## src/rtl/instr_fetch_pkg.sv

```systemverilog
// Shared definitions for the instruction fetch stage: word width, reset defaults
// and FSM state encoding.
package instr_fetch_pkg;

    localparam int WORD_W = 20;

    typedef logic [WORD_W-1:0] word_t;

    localparam word_t RESET_PC_DEF = 20'h00000;
    localparam word_t PC_STEP_DEF  = 20'd4;

    typedef enum logic [1:0] {
        ST_IDLE = 2'd0,
        ST_REQ  = 2'd1,
        ST_HOLD = 2'd2
    } fetch_state_e;

endpackage

```

## src/rtl/instr_fetch_if.sv

```systemverilog
// Fetch-stage bus bundle: redirect input, instruction-memory handshake and IF/ID output.
interface instr_fetch_if;
    import instr_fetch_pkg::*;

    logic  redirect_valid;
    word_t redirect_pc;
    logic  imem_req;
    word_t imem_addr;
    logic  imem_ack;
    word_t imem_rdata;
    logic  if_valid;
    word_t if_pc;
    word_t if_instr;
    logic  id_ready;

    modport master (
        input  redirect_valid, redirect_pc, imem_ack, imem_rdata, id_ready,
        output imem_req, imem_addr, if_valid, if_pc, if_instr
    );

    modport slave (
        output redirect_valid, redirect_pc, imem_ack, imem_rdata, id_ready,
        input  imem_req, imem_addr, if_valid, if_pc, if_instr
    );

endinterface

```

## src/rtl/instr_fetch.sv

```systemverilog
// Single-outstanding-request instruction fetch stage with redirect/squash handling
// and a one-entry IF/ID output register.
//
// state | meaning
// IDLE  | one cycle after reset release, picks the first fetch address
// REQ   | imem_req high at addr_q, waiting for imem_ack
// HOLD  | fetched instruction presented on if_*, waiting for decode
module instr_fetch
    import instr_fetch_pkg::*;
#(
    parameter word_t RESET_PC = RESET_PC_DEF,
    parameter word_t PC_STEP  = PC_STEP_DEF
) (
    input  logic          clk,
    input  logic          rst_n,
    instr_fetch_if.master bus
);

    fetch_state_e state_q, state_d;
    word_t        pc_q, pc_d;
    word_t        addr_q, addr_d;
    logic         squash_q, squash_d;
    logic         if_valid_q, if_valid_d;
    word_t        if_pc_q, if_pc_d;
    word_t        if_instr_q, if_instr_d;

    logic  xfer;
    word_t redir_or_pc;

    assign xfer        = if_valid_q && bus.id_ready;
    assign redir_or_pc = bus.redirect_valid ? bus.redirect_pc : pc_q;

    always_ff @(posedge clk or negedge rst_n) begin
        if (!rst_n) begin
            state_q    <= ST_IDLE;
            pc_q       <= RESET_PC;
            addr_q     <= RESET_PC;
            squash_q   <= 1'b0;
            if_valid_q <= 1'b0;
            if_pc_q    <= '0;
            if_instr_q <= '0;
        end else begin
            state_q    <= state_d;
            pc_q       <= pc_d;
            addr_q     <= addr_d;
            squash_q   <= squash_d;
            if_valid_q <= if_valid_d;
            if_pc_q    <= if_pc_d;
            if_instr_q <= if_instr_d;
        end
    end

    always_comb begin
        state_d = state_q;
        unique case (state_q)
            ST_IDLE: state_d = ST_REQ;
            ST_REQ:  if (bus.imem_ack && !squash_q && !bus.redirect_valid) state_d = ST_HOLD;
            ST_HOLD: if (xfer || bus.redirect_valid) state_d = ST_REQ;
            default: state_d = ST_IDLE;
        endcase
    end

    // addr_q is separate from pc_q so a redirect can retarget pc while the
    // outstanding request keeps its address until its ack arrives.
    always_comb begin
        pc_d       = pc_q;
        addr_d     = addr_q;
        squash_d   = squash_q;
        if_valid_d = if_valid_q;
        if_pc_d    = if_pc_q;
        if_instr_d = if_instr_q;
        unique case (state_q)
            ST_IDLE: begin
                pc_d   = redir_or_pc;
                addr_d = redir_or_pc;
            end
            ST_REQ: begin
                if (bus.imem_ack) begin
                    if (squash_q || bus.redirect_valid) begin
                        pc_d     = redir_or_pc;
                        addr_d   = redir_or_pc;
                        squash_d = 1'b0;
                    end else begin
                        if_valid_d = 1'b1;
                        if_pc_d    = addr_q;
                        if_instr_d = bus.imem_rdata;
                    end
                end else if (bus.redirect_valid) begin
                    pc_d     = bus.redirect_pc;
                    squash_d = 1'b1;
                end
            end
            ST_HOLD: begin
                if (xfer) begin
                    if_valid_d = 1'b0;
                    pc_d       = bus.redirect_valid ? bus.redirect_pc : pc_q + PC_STEP;
                    addr_d     = bus.redirect_valid ? bus.redirect_pc : pc_q + PC_STEP;
                end else if (bus.redirect_valid) begin
                    if_valid_d = 1'b0;
                    pc_d       = bus.redirect_pc;
                    addr_d     = bus.redirect_pc;
                end
            end
            default: ;
        endcase
    end

    always_comb begin
        bus.imem_req  = (state_q == ST_REQ);
        bus.imem_addr = addr_q;
        bus.if_valid  = if_valid_q;
        bus.if_pc     = if_pc_q;
        bus.if_instr  = if_instr_q;
    end

endmodule

```

## src/flat_wrapper.sv

```systemverilog
// flat-port wrapper written by rule: the top's interface ports become plain ports
module instr_fetch_flat import instr_fetch_pkg::*;
#(
    parameter word_t RESET_PC = RESET_PC_DEF,
    parameter word_t PC_STEP  = PC_STEP_DEF
)
  (clk, rst_n, bus_redirect_valid, bus_redirect_pc, bus_imem_ack, bus_imem_rdata, bus_id_ready, bus_imem_req, bus_imem_addr, bus_if_valid, bus_if_pc, bus_if_instr);
  instr_fetch_if bus_i ();
  input  logic clk;
  input  logic rst_n;
  input wire logic [$bits(bus_i.redirect_valid)-1:0] bus_redirect_valid;
  input wire logic [$bits(bus_i.redirect_pc)-1:0] bus_redirect_pc;
  input wire logic [$bits(bus_i.imem_ack)-1:0] bus_imem_ack;
  input wire logic [$bits(bus_i.imem_rdata)-1:0] bus_imem_rdata;
  input wire logic [$bits(bus_i.id_ready)-1:0] bus_id_ready;
  output wire logic [$bits(bus_i.imem_req)-1:0] bus_imem_req;
  output wire logic [$bits(bus_i.imem_addr)-1:0] bus_imem_addr;
  output wire logic [$bits(bus_i.if_valid)-1:0] bus_if_valid;
  output wire logic [$bits(bus_i.if_pc)-1:0] bus_if_pc;
  output wire logic [$bits(bus_i.if_instr)-1:0] bus_if_instr;
  assign bus_i.redirect_valid = bus_redirect_valid;
  assign bus_i.redirect_pc = bus_redirect_pc;
  assign bus_i.imem_ack = bus_imem_ack;
  assign bus_i.imem_rdata = bus_imem_rdata;
  assign bus_i.id_ready = bus_id_ready;
  assign bus_imem_req = bus_i.imem_req;
  assign bus_imem_addr = bus_i.imem_addr;
  assign bus_if_valid = bus_i.if_valid;
  assign bus_if_pc = bus_i.if_pc;
  assign bus_if_instr = bus_i.if_instr;
  instr_fetch #(.RESET_PC(RESET_PC), .PC_STEP(PC_STEP)) u_core (.clk(clk), .rst_n(rst_n), .bus(bus_i));
endmodule
```

## config.mk

```make
export PLATFORM = ihp-sg13g2
export DESIGN_NAME = instr_fetch_flat
export DESIGN_NICKNAME = d
export VERILOG_FILES = /design/src/rtl/instr_fetch_pkg.sv /design/src/rtl/instr_fetch_if.sv /design/src/rtl/instr_fetch.sv /design/src/flat_wrapper.sv
export SDC_FILE = /design/constraint.sdc
export NUM_CORES = 1
export LEC_CHECK = 0
export BUFFER_PORTS_ARGS = -buffer_cell sg13g2_buf_4
export CORE_ASPECT_RATIO = 0.6
export CORE_MARGIN = 20
export CORE_UTILIZATION = 59
export DETAILED_ROUTE_END_ITERATION = 10
export GPL_TIMING_DRIVEN = 0
export HOLD_SLACK_MARGIN = 0.03
export PLACE_DENSITY_LB_ADDON = 0.15
export SYNTH_ARGS = -nofsm -noshare
export SYNTH_HDL_FRONTEND = slang
export SYNTH_SLANG_ARGS = --single-unit
```

## constraint.sdc

```tcl
create_clock -name clk -period 2.2 [get_ports clk]
set_input_delay 0.33 -clock clk [delete_from_list [all_inputs] [get_ports clk]]
set_output_delay 0.33 -clock clk [all_outputs]
set_load 0.05 [all_outputs]
```

Word level (Yosys, flattened, before mapping)

Index checks and enable logic that the tools add are counted.

Flip-flop bits (word level): 84
Bits in latches: 0
Memory bits (writable): 0
Memory bits (read-only): 0
Bits of input ports: 45
Output and inout bits: 62
Memories kept: 0

$add $sub $neg: 1
Multipliers: 0
Div/mod/pow operators: 0
Order comparisons: 0
Equal/unequal tests: 10
Shift operators: 0
Mux-type cells: 21
Bitwise logic cells: 1
Reductions and logical operators: 17

Operators by type and width:

| operator              | count |
|---|---|
| $mux 20               | 8 |
| $pmux 20 s3           | 2 |
| $add 20x3->20 const B | 1 |
| $ne 2x1->1 const B    | 4 |
| $reduce_and 4->1      | 2 |
| $mux 1                | 7 |
| $ne 3x2->1 const B    | 2 |
| $pmux 2 s3            | 1 |
| $reduce_and 3->1      | 2 |
| $mux 2                | 2 |
| $ne 2x2->1 const B    | 2 |
| $reduce_and 2->1      | 2 |
| $reduce_bool 2->1     | 2 |
| $logic_and 1x1->1     | 3 |
| $reduce_bool 3->1     | 1 |
| $eq 2x1->1 const B    | 1 |
| $eq 2x2->1 const B    | 1 |
| $logic_not 1->1       | 2 |
| $logic_not 2->1       | 1 |
| $logic_or 1x1->1      | 2 |
| $pmux 1 s2            | 1 |
| $not 1->1             | 1 |

Depth between registers and ports, before layout

Gate-level depths: netlist of run 1.

Depth after elaboration: 5
Mapped depth: 8
Depth with buffers taken out: 5

Worst setup path before layout of run 1

Ideal clock, no wire load.

Kind: register to register
Start: reg u_core.state_q[0]
End: reg u_core.if_pc_q[12], in the netlist u_core.bus.if_pc[12]
Setup time: 124 ps
Arrival: 1375 ps
Data required time: 2076 ps
Path slack: 702 ps
Stages on the path, launching flop included: 8
Path buffers: 3
Period minus slack after synthesis: 1498 ps
Path through: dfrbpq_1 -> buf_2 -> inv_1 -> nor2_1 -> and3_1 -> buf_1 -> buf_2 -> mux2_1

Word-level cells in the longest chain between the ends: 2

RTL lines:

| element                    | line               | RTL |
|---|---|---|
| from (decl)                | instr_fetch.sv:19  | `fetch_state_e state_q, state_d;` |
| from (signal assigned)     | instr_fetch.sv:43  | `state_q <= state_d;` |
| $eq 2x1->1                 | n/a                |  |
| named net bus_imem_req     | flat_wrapper.sv:16 | `output wire logic [$bits(bus_i.imem_req)-1:0] bus_imem_req;` |
| $reduce_and 3->1 (no line) | n/a                |  |
| to (signal assigned)       | instr_fetch.sv:48  | `if_pc_q <= if_pc_d;` |
| to (decl)                  | instr_fetch.sv:24  | `word_t if_pc_q, if_pc_d;` |

The timed path passes the listed nets, and every way through them passes these cells.
A chain may end at the register's enable or synchronous reset.

Worst setup path after layout of run 1

Start: reg u_core.if_valid_q, in the netlist u_core.bus.if_valid
End: reg u_core.pc_q[10]

Word-level cells in the longest chain between the ends: 3

RTL lines:

| element                | line              | RTL |
|---|---|---|
| from (decl)            | instr_fetch.sv:23 | `logic if_valid_q, if_valid_d;` |
| from (signal assigned) | instr_fetch.sv:47 | `if_valid_q <= if_valid_d;` |
| $logic_and 1x1->1      | instr_fetch.sv:30 | `assign xfer = if_valid_q && bus.id_ready;` |
| $mux 20                | instr_fetch.sv:94 | `if (xfer) begin` |
| $pmux 20 s3            | instr_fetch.sv:72 | `unique case (state_q)` |
| to (signal assigned)   | instr_fetch.sv:44 | `pc_q <= pc_d;` |
| to (decl)              | instr_fetch.sv:20 | `word_t pc_q, pc_d;` |

Every way passes these cells.

==> flow_metrics.env, run 1 <==
export IMPL_grt_max_degree=17
export IMPL_dominantRegCellSynth="dfrbpq_1"
export IMPL_critPathMostFrequentCell="buf_1"
export IMPL_status="complete, but fails checks"
export IMPL_fin_skew_ps=5.11
export IMPL_cts_hold_buf=0
export IMPL_synth_top_area_frac=0.515
export IMPL_io_buffers=105
export IMPL_routed_wirelength_microns=20900
export IMPL_tapCellCount=0
export IMPL_placed_cell_area_sq_mm=0.00980
export IMPL_maxSlewHeadroom=0.795
export IMPL_grt_pass1_vias=4235
export IMPL_vias=4218
export IMPL_cts_setup_buffers=0
export IMPL_vias_per_cell=6.74
export IMPL_crit_required_ps=2380
export IMPL_max_freq_mhz=524
export IMPL_area_delta_synth_final_pct=32.8
export IMPL_crit_slowest_cell="nand2_1"
export IMPL_slew_viol_final=0
export IMPL_drive_above_1_share=0.233
export IMPL_io_pins=107
export IMPL_drv_fanout=1
export IMPL_synth_most_common_cell="dfrbpq_1"
export IMPL_h_tree_depth=4
export IMPL_p_total_uw=8020
export IMPL_synth_distinct_cells=32
export IMPL_maxCapViolations=0
export IMPL_avgSynthCellArea_sq_um=17.6
export IMPL_stdcell_area_sq_mm=0.0106
export IMPL_endpoint_kind="flip-flop"
export IMPL_hpwl_microns=15900
export IMPL_ant_nets=0
export IMPL_drt_iter0_drc=414
export IMPL_p_per_area_mw_per_mm2=755
export IMPL_critical_path_top_delay_family="buffers and inverters"
export IMPL_dieHeight_microns=130
export IMPL_timing_hold_ws_ps=203
export IMPL_core_area_sq_mm=0.0130
export IMPL_drc=0
export IMPL_ys_warn_count=1
export IMPL_ys_top_cells_by_count="dfrbpq_1, mux2_1, o21ai_1"
export IMPL_rows=23
export IMPL_post_route_min_period_ps=1910
export IMPL_fin_setup_tns_ps=0
export IMPL_clk_latency_ps=300
export IMPL_synthCells=453
export IMPL_clk_path_buf_depth=2
export IMPL_cp_buffers_inverters=4
export IMPL_slowest_delay_ps=240
export IMPL_dieArea_sq_mm=0.0248
export IMPL_num_fill_cells=478
export IMPL_track_usage=0.112
export IMPL_synthTopCellsByArea="dfrbpq_1, mux2_1, o21ai_1"
export IMPL_ys_ff_latch=84
export IMPL_clock_sinks=84
export IMPL_cts_buffers=17
export IMPL_tightestPinTransition_ps=514
export IMPL_post_route_period_util=0.867
export IMPL_synth_area_sq_mm=0.00799
export IMPL_path_clk_slew_ps=30
export IMPL_hold_viol=0
export IMPL_cp_max_fo=8
export IMPL_routabilityCongestion=0.517
export IMPL_syn_nets=498
export IMPL_wl_per_cell_microns=33.4
export IMPL_antenna_found_initial=0
export IMPL_grt_ovfl_total=0
export IMPL_crit_chain="nand2_1 > nor2_1 > buf_4 > buf_1 > buf_1 > buf_1 > a22oi_1 > o21ai_1 > o21ai_1"
export IMPL_drtPass1Iterations=4
export IMPL_seq_area_frac_synth=0.515
export IMPL_p_leak_uw=0.249
export IMPL_critPathLaunchType="flip-flop"
export IMPL_start_util=0.614
export IMPL_synth_top_cell_by_area="dfrbpq_1"
export IMPL_root_buffer="buf_8"
export IMPL_nNetsFinal=661
export IMPL_violations="fanout limit"
export IMPL_vdd_drop_max_v=0.00818
export IMPL_hold_class="primary input to flip-flop"
export IMPL_crit_type="flip-flop to flip-flop"
export IMPL_setup_viol=0
export IMPL_dieWidth_microns=190
export IMPL_antennaDiodeCount=0
export IMPL_cts_tree="done"
export IMPL_rsz0062_at_grt="no"
export IMPL_grt_pass1_wl_microns=31200
export IMPL_arrival_ps=2080
export IMPL_postLayoutCoreUtil=0.815
export IMPL_cts_resized_gates=0
[per-stage QoR]
stage	instances	worst slack [ps]
after global routing	626	234
final	626	293
after floorplan	453	702
after global placement	558	507
after CTS	626	368
after detailed placement	597	243
[cells in the final DEF (no fill, tap or decap), types with 16 or more instances in the layout]
master / count
a21oi_1: 35
a22oi_1: 26
buf_1: 54
buf_16: 16
buf_4: 113
dfrbpq_1: 84
inv_1: 48
mux2_1: 52
nand2_1: 24
nor2_1: 27
o21ai_1: 37
[where the power goes]
group	internal (uW)	switching, uW	total (uW)
Clock	1100	509	1610
Sequential	3050	341	3390
Combinational	1190	1820	3020
[layer usage]
layer | track usage | wire length, microns | vias up
Metal1 | - | - | 1992
Metal2 | 0.262 | 9880 | 1997
Metal3 | 0.191 | 9920 | 219
Metal4 | 0.00286 | 1040 | 10
Metal5 | 0 | 70 | -
[worst paths after layout]
check                                         from                        to  slack [ps]  cells after the start
setup / recovery               u_core.bus.if_valid           u_core.pc_q[10]         290                      9
hold reg to reg            u_core.bus.imem_addr[2]   u_core.bus.imem_addr[2]         320                      2
min in group asynchronous                    rst_n  u_core.bus.imem_addr[18]         460                      2
setup reg to reg               u_core.bus.if_valid           u_core.pc_q[10]         290                      9
max in group asynchronous                    rst_n    u_core.bus.if_instr[2]         900                      5
hold / removal                        bus_imem_ack           u_core.squash_q         200                      2
[final cells by class]
type                       count  area [sq um]  area share
timing repair buffer         144          1810       0.170
sequential                    84          4120       0.388
inverter                      36           196      0.0185
clock buffer                  17           749      0.0706
buffer                        33           330      0.0311
clock inverter                12          65.3     0.00615
multi-input combinational    300          3350       0.316
[logic make-up after synthesis]
family / share of synthesized area
simple gates: 0.146
compound gates: 0.148
flops: 0.515
buf+inv: 0.0659
mux: 0.118
xor+xnor: 0.00727
[worst reg2reg max path, delay by kind of cell (launching register included)]
kind	cells	stage delay, ps
buffers and inverters	4	810
AND/OR/NAND/NOR	2	460
AO/OA/AOI/OAI	3	290
flip-flops	1	220
[flip-flops by register name (all words and copies together), names as in the netlist]
register	count
u_core.state_q	2
u_core.pc_q	20
u_core.bus.imem_addr	20
u_core.bus.if_pc	20
u_core.bus.if_instr	20
u_core.bus.if_valid	1
u_core.squash_q	1
(Power assumes the default switching activity.)
==> run 2: changes to the inputs <==
--- a/config.mk
+++ b/config.mk
@@ -5,12 +5,12 @@
 export SDC_FILE = /design/constraint.sdc
 export NUM_CORES = 1
 export LEC_CHECK = 0
+export ABC_AREA = 1
 export BUFFER_PORTS_ARGS = -buffer_cell sg13g2_buf_4
 export CORE_ASPECT_RATIO = 0.6
 export CORE_MARGIN = 20
-export CORE_UTILIZATION = 59
+export CORE_UTILIZATION = 49
 export DETAILED_ROUTE_END_ITERATION = 10
-export GPL_TIMING_DRIVEN = 0
 export HOLD_SLACK_MARGIN = 0.03
 export PLACE_DENSITY_LB_ADDON = 0.15
 export SYNTH_ARGS = -nofsm -noshare
==> constraint.sdc (replaced) <==
create_clock -name clk -period 1.62 [get_ports clk]
set_input_delay 0.243 -clock clk [delete_from_list [all_inputs] [get_ports clk]]
set_output_delay 0.243 -clock clk [all_outputs]
set_load 0.05 [all_outputs]
==> flow_metrics.env, run 2 <==
export IMPL_status="complete, but fails checks"
export IMPL_violations="fanout limit"
export IMPL_p_per_area_mw_per_mm2=1040
export IMPL_grt_ovfl_total=0
export IMPL_antenna_found_initial=0
export IMPL_crit_start="u_core.state_q[0]"
export IMPL_dieWidth_microns=202
export IMPL_root_buffer="buf_8"
export IMPL_grt_use_metal2=0.189
export IMPL_hold_class="primary input to flip-flop"
export IMPL_maxSlewHeadroom=0.903
export IMPL_dieHeight_microns=137
export IMPL_synth_top_area_frac=0.532
export IMPL_drive_above_1_share=0.221
export IMPL_core_area_sq_mm=0.0153
export IMPL_nNetsFinal=688
export IMPL_crit_type="flip-flop to flip-flop"
export IMPL_seq_area_frac_synth=0.532
export IMPL_hold_viol=0
export IMPL_io_buffers=106
export IMPL_synthCells=483
export IMPL_synthTopCellsByArea="dfrbpq_1, mux2_1, a21oi_1"
export IMPL_rsz0062_at_grt="no"
export IMPL_grt_use_metal4=0.000956
export IMPL_vias=3891
export IMPL_drtPass1Iterations=4
export IMPL_routabilityCongestion=0.537
export IMPL_slew_viol_final=0
export IMPL_grtUsagemetal3=0.155
export IMPL_drc=0
export IMPL_maxCapViolations=0
export IMPL_p_leak_uw=0.402
export IMPL_synth_top_cell_by_area="dfrbpq_1"
export IMPL_wl_per_cell_microns=27.1
export IMPL_ys_ff_latch=84
export IMPL_final_cell_mix="buf_4, dfrbpq_1, inv_1, nand2_1, a21oi_1"
export IMPL_vdd_drop_max_v=0.0112
export IMPL_timing_hold_ws_ps=138
export IMPL_cp_max_fo=8
export IMPL_cts_tree="done"
export IMPL_setup_viol=0
export IMPL_clk_path_buf_depth=2
export IMPL_hpwl_microns=14000
export IMPL_post_route_min_period_ps=1370
export IMPL_start_util=0.506
export IMPL_top_usage_layer="Metal2"
export IMPL_vias_per_cell=5.96
export IMPL_avgSynthCellArea_sq_um=16.0
export IMPL_crit_required_ps=1790
export IMPL_ff2ff_path_depth=8
export IMPL_cts_buffers=17
export IMPL_ys_warn_count=1
export IMPL_clk_latency_ps=290
export IMPL_clock_sinks=84
export IMPL_ys_top_cells_by_count="dfrbpq_1, nand2_1, a21oi_1"
export IMPL_drt_iter0_drc=277
export IMPL_p_total_uw=10700
export IMPL_post_route_period_util=0.848
export IMPL_grt_pass1_vias=4089
export IMPL_h_tree_depth=4
export IMPL_cts_hold_buf=0
export IMPL_grt_pass1_wl_microns=27300
export IMPL_ant_nets=0
export IMPL_tightestPinTransition_ps=243
export IMPL_crit_path_end="u_core.bus.imem_addr[9]"
export IMPL_final_common_cell="buf_4"
export IMPL_track_usage=0.0855
export IMPL_area_delta_synth_final_pct=32.8
export IMPL_drv_fanout=1
export IMPL_rows=25
export IMPL_dieArea_sq_mm=0.0278
export IMPL_cts_resized_gates=0
export IMPL_path_clk_slew_ps=30
export IMPL_cts_setup_buffers=0
export IMPL_synth_most_common_cell="dfrbpq_1"
export IMPL_reg2reg_slack_ps=250
export IMPL_arrival_ps=1540
export IMPL_tapCellCount=0
export IMPL_endpoint_kind="flip-flop"
export IMPL_dominantRegCellSynth="dfrbpq_1"
export IMPL_max_freq_mhz=728
export IMPL_routed_wirelength_microns=17700
export IMPL_fin_setup_tns_ps=0
export IMPL_grt_max_degree=17
export IMPL_synth_area_sq_mm=0.00773
export IMPL_io_pins=107
export IMPL_fin_skew_ps=5.37
export IMPL_regToRegStartpoint="u_core.state_q[0]"
export IMPL_critPathLaunchType="flip-flop"
export IMPL_antennaDiodeCount=0
export IMPL_synth_distinct_cells=23
export IMPL_regToRegEndpoint="u_core.bus.imem_addr[9]"
export IMPL_syn_nets=528
run 2: changes by cell type in the layout (fill, tap and decap cells not counted), moves of 7 or more:
| cell | delta |
|---|---|
| a221oi_1 | -10 |
| mux2_1 | -22 |
| nor2_1 | +23 |
| nor2b_1 | +10 |
| and2_1 | -7 |
| a21o_1 | -7 |
| nand2_1 | +42 |
| nand2b_1 | -8 |
| a21oi_1 | +21 |
| a22oi_1 | +9 |
| o21ai_1 | -13 |
| inv_1 | +18 |
run 2: worst min path at each step:
stage | from | end | slack (ps) | depth (start not counted)
final | bus_imem_rdata[9] | u_core.bus.if_instr[9] | 140 | 2
after global routing | bus_imem_rdata[6] | u_core.bus.if_instr[6] | 110 | 2
after CTS | bus_imem_rdata[9] | u_core.bus.if_instr[9] | 120 | 2
after detailed placement | u_core.pc_q[1] | u_core.pc_q[1] | 290 | 2
after global placement | u_core.pc_q[0] | u_core.pc_q[0] | 280 | 2
after floorplan | u_core.pc_q[0] | u_core.pc_q[0] | 270 | 2
run 2: layer usage:
| layer | wire (microns) | vias to the layer above |
|---|---|---|
| Metal5 | 0 | - |
| Metal3 | 8660 | 111 |
| Metal4 | 513 | 0 |
| Metal2 | 8510 | 1779 |
| Metal1 | - | 2001 |
run 2: kinds of logic (layout without fill, tap and decap cells):
logic type / count (synthesis) / count (layout) / share of synthesized area
simple gates: 170 / 170 / 0.175
compound gates: 116 / 116 / 0.145
buf+inv: 83 / 253 / 0.0775
flops: 84 / 84 / 0.532
mux: 30 / 30 / 0.0704
run 2: power breakdown:
| part | internal, uW | total, uW | switching, uW |
|---|---|---|---|
| sequential | 4180 | 4600 | 419 |
| clock | 1500 | 2170 | 669 |
| combinational | 1480 | 3890 | 2410 |
run 2: final cells by class:
cell class	count	area (sq um)
Clock inverter	12	65.3
Inverter	58	323
Clock buffer	17	749
Fill cell	707	5020
Sequential cell	84	4120
Multi-Input combinational cell	316	3020
Timing Repair Buffer	166	2000
run 2: worst max-delay path: stages (launching register included):
cell      delay [ps]
dfrbpq_1         170
inv_1             70
nand2_1          170
nor2_2            90
buf_1            180
buf_1            240
a22oi_1          140
nor2b_1          100
a21oi_1           80
run 2: metrics by stage:
step,worst slack [ps],instances,utilization,instance area [sq um]
after floorplan,410,483,-,7730
after global placement,247,624,0.618,9450
after detailed placement,197,624,0.618,9450
final,247,653,0.672,10300
after global routing,137,653,0.672,10300
after CTS,277,653,0.672,10300
==> run 3: changes to the inputs <==
--- a/config.mk
+++ b/config.mk
@@ -5,11 +5,11 @@
 export SDC_FILE = /design/constraint.sdc
 export NUM_CORES = 1
 export LEC_CHECK = 0
-export ABC_AREA = 1
+export ABC_AREA = 0
 export BUFFER_PORTS_ARGS = -buffer_cell sg13g2_buf_4
 export CORE_ASPECT_RATIO = 0.6
 export CORE_MARGIN = 20
-export CORE_UTILIZATION = 49
+export CORE_UTILIZATION = 50
 export DETAILED_ROUTE_END_ITERATION = 10
 export HOLD_SLACK_MARGIN = 0.03
 export PLACE_DENSITY_LB_ADDON = 0.15
==> constraint.sdc (replaced) <==
create_clock -name clk -period 1.1 [get_ports clk]
set_input_delay 0.165 -clock clk [delete_from_list [all_inputs] [get_ports clk]]
set_output_delay 0.165 -clock clk [all_outputs]
set_load 0.05 [all_outputs]
==> flow_metrics.env, run 3 (synthesis gave the netlist of run 1 again) <==
export IMPL_status="complete, but fails checks"
export IMPL_violations="fanout limit, setup timing"
export IMPL_max_freq_mhz=798
export IMPL_p_comb_frac=0.403
export IMPL_dieWidth_microns=203
export IMPL_hpwl_microns=15900
export IMPL_metal2_length_microns=10200
export IMPL_internal_power_uw=11200
export IMPL_hold_class="primary input to flip-flop"
export IMPL_crit_slowest_cell="dfrbpq_1"
export IMPL_setup_viol=33
export IMPL_ant_nets=0
export IMPL_antenna_found_initial=0
export IMPL_hold_viol=0
export IMPL_switching_share=0.327
export IMPL_drt_iter0_drc=266
export IMPL_pwr_share_seq=0.401
export IMPL_routed_wirelength_microns=20600
export IMPL_core_area_sq_mm=0.0154
export IMPL_grt_ovfl_total=0
export IMPL_grt_max_degree=17
export IMPL_vdd_drop_max_v=0.0152
export IMPL_drive_above_1_share=0.324
export IMPL_num_fill_cells=622
export IMPL_tapCellCount=0
export IMPL_maxSlewHeadroom=0.903
export IMPL_slowest_delay_ps=180
export IMPL_vias=4397
export IMPL_root_buffer="buf_8"
export IMPL_placed_cell_area_sq_mm=0.0104
export IMPL_final_cell_mix="buf_4, buf_1, dfrbpq_1"
export IMPL_fin_skew_ps=9.99
export IMPL_antennaDiodeCount=0
export IMPL_maxCapViolations=0
export IMPL_route_metal3_wl_microns=9650
export IMPL_track_usage=0.0964
export IMPL_clk_latency_ps=300
export IMPL_grt_pass1_vias=4533
export IMPL_cts_buffers=17
export IMPL_vias_per_cell=6.19
export IMPL_p_leak_uw=0.335
export IMPL_dieArea_sq_mm=0.0280
export IMPL_post_route_min_period_ps=1250
export IMPL_endpoint_kind="flip-flop"
export IMPL_tightestPinTransition_ps=243
export IMPL_cts_hold_buf=0
export IMPL_final_common_cell="buf_4"
export IMPL_critPathMostFrequentCell="buf_2"
export IMPL_h_tree_depth=4
export IMPL_io_buffers=106
export IMPL_io_pins=107
export IMPL_dieHeight_microns=138
export IMPL_clk_path_buf_depth=2
export IMPL_start_util=0.520
export IMPL_slew_viol_final=0
export IMPL_wl_per_cell_microns=29.0
export IMPL_routed_wl_metal4_microns=690
export IMPL_crit_required_ps=1270
export IMPL_routabilityCongestion=0.517
export IMPL_cp_max_fo=8
export IMPL_p_per_area_mw_per_mm2=1400
export IMPL_rsz0062_at_grt="yes"
export IMPL_highest_layer="Metal5"
export IMPL_critPathLaunchType="flip-flop"
export IMPL_multi_input_area_sq_mm=0.00353
export IMPL_grt_pass1_wl_microns=31200
export IMPL_drv_fanout=1
export IMPL_fin_setup_tns_ps=-2420
export IMPL_path_clk_slew_ps=30
export IMPL_drc=0
export IMPL_nNetsFinal=742
export IMPL_clock_sinks=84
export IMPL_regArea_sq_mm=0.00412
export IMPL_crit_type="flip-flop to flip-flop"
export IMPL_postLayoutCoreUtil=0.773
export IMPL_post_route_period_util=1.14
export IMPL_crit_chain="nand4_1 > buf_2 > buf_2 > nor3_2 > buf_8 > and3_1 > o21ai_1 > a22oi_1"
export IMPL_fin_ws_ps=-153
export IMPL_cts_tree="done"
export IMPL_p_switching_uw=5460
export IMPL_stdcell_area_sq_mm=0.0119
export IMPL_drtPass1Iterations=4
export IMPL_arrival_ps=1420
export IMPL_rows=25
export IMPL_area_delta_synth_final_pct=48.8
export IMPL_power_share_clock=0.196
run 3: cell types whose count changed in the layout (fill, tap and decap cells not counted), sizes merged, moves of 21 or more:
cell and change:
inv -22, buf +95, nand2 -44, nor2 -28, a21oi -21, mux2 +22
run 3: stage by stage:
step                      hold WS (ps)  setup WS [ps]  std cells  total power (uW)
after floorplan                    237           -143        453             10500
after global placement             283          -86.1        648             12900
after detailed placement           290           -203        649             13100
after CTS                         40.0          -97.3        697             16600
after global routing              36.4           -193        710             17400
final                             54.2           -153        710             16700
run 3: final timing paths:
path                                            end          startpoint  slack [ps]  cells past startpoint
hold / removal                       u_core.pc_q[5]  bus_redirect_pc[5]          50                      3
min in group asynchronous   u_core.bus.imem_addr[5]               rst_n          90                      1
setup reg to reg           u_core.bus.imem_addr[12]      u_core.pc_q[5]        -150                      8
max in group asynchronous      u_core.bus.if_pc[10]               rst_n         600                      3
setup / recovery           u_core.bus.imem_addr[12]      u_core.pc_q[5]        -150                      8
hold reg to reg                     u_core.squash_q     u_core.squash_q         300                      2
run 3: critical path: cells and delay by family (launching register included):
kind / cells / cell delay [ps]
AOI/OAI and AO/OA: 2 / 200
DFF: 1 / 180
and+or+nand+nor: 3 / 390
buffers and inverters: 3 / 360
run 3: cell type report:
class	count	share of cell area
multi-input cells	300	0.297
clock buffers	20	0.0649
clock inverters	12	0.00549
repair buffers	258	0.269
flip-flops and latches	84	0.347
inverters	36	0.0166
run 3: timing repair:
action | CTS | global route
setup buffers | 17 | 14
endpoints found under the setup margin | 40 | 63
pin swaps | 33 | 18
resized for setup | 33 | 34
run 3: power groups by stage:
stage                     Clock, uW  Combinational, uW  Sequential [uW]
after floorplan                   0               2100             8390
after global placement            0               6260             6670
after detailed placement          0               6360             6710
after CTS                      3300               6570             6690
after global routing           3410               7130             6820
final                          3270               6730             6700
run 3: metal layers:
layer	vias up	global-route usage
Metal3	155	0.165
Metal2	2062	0.227
Metal5	-	0
Metal4	5	0
Metal1	2175	-
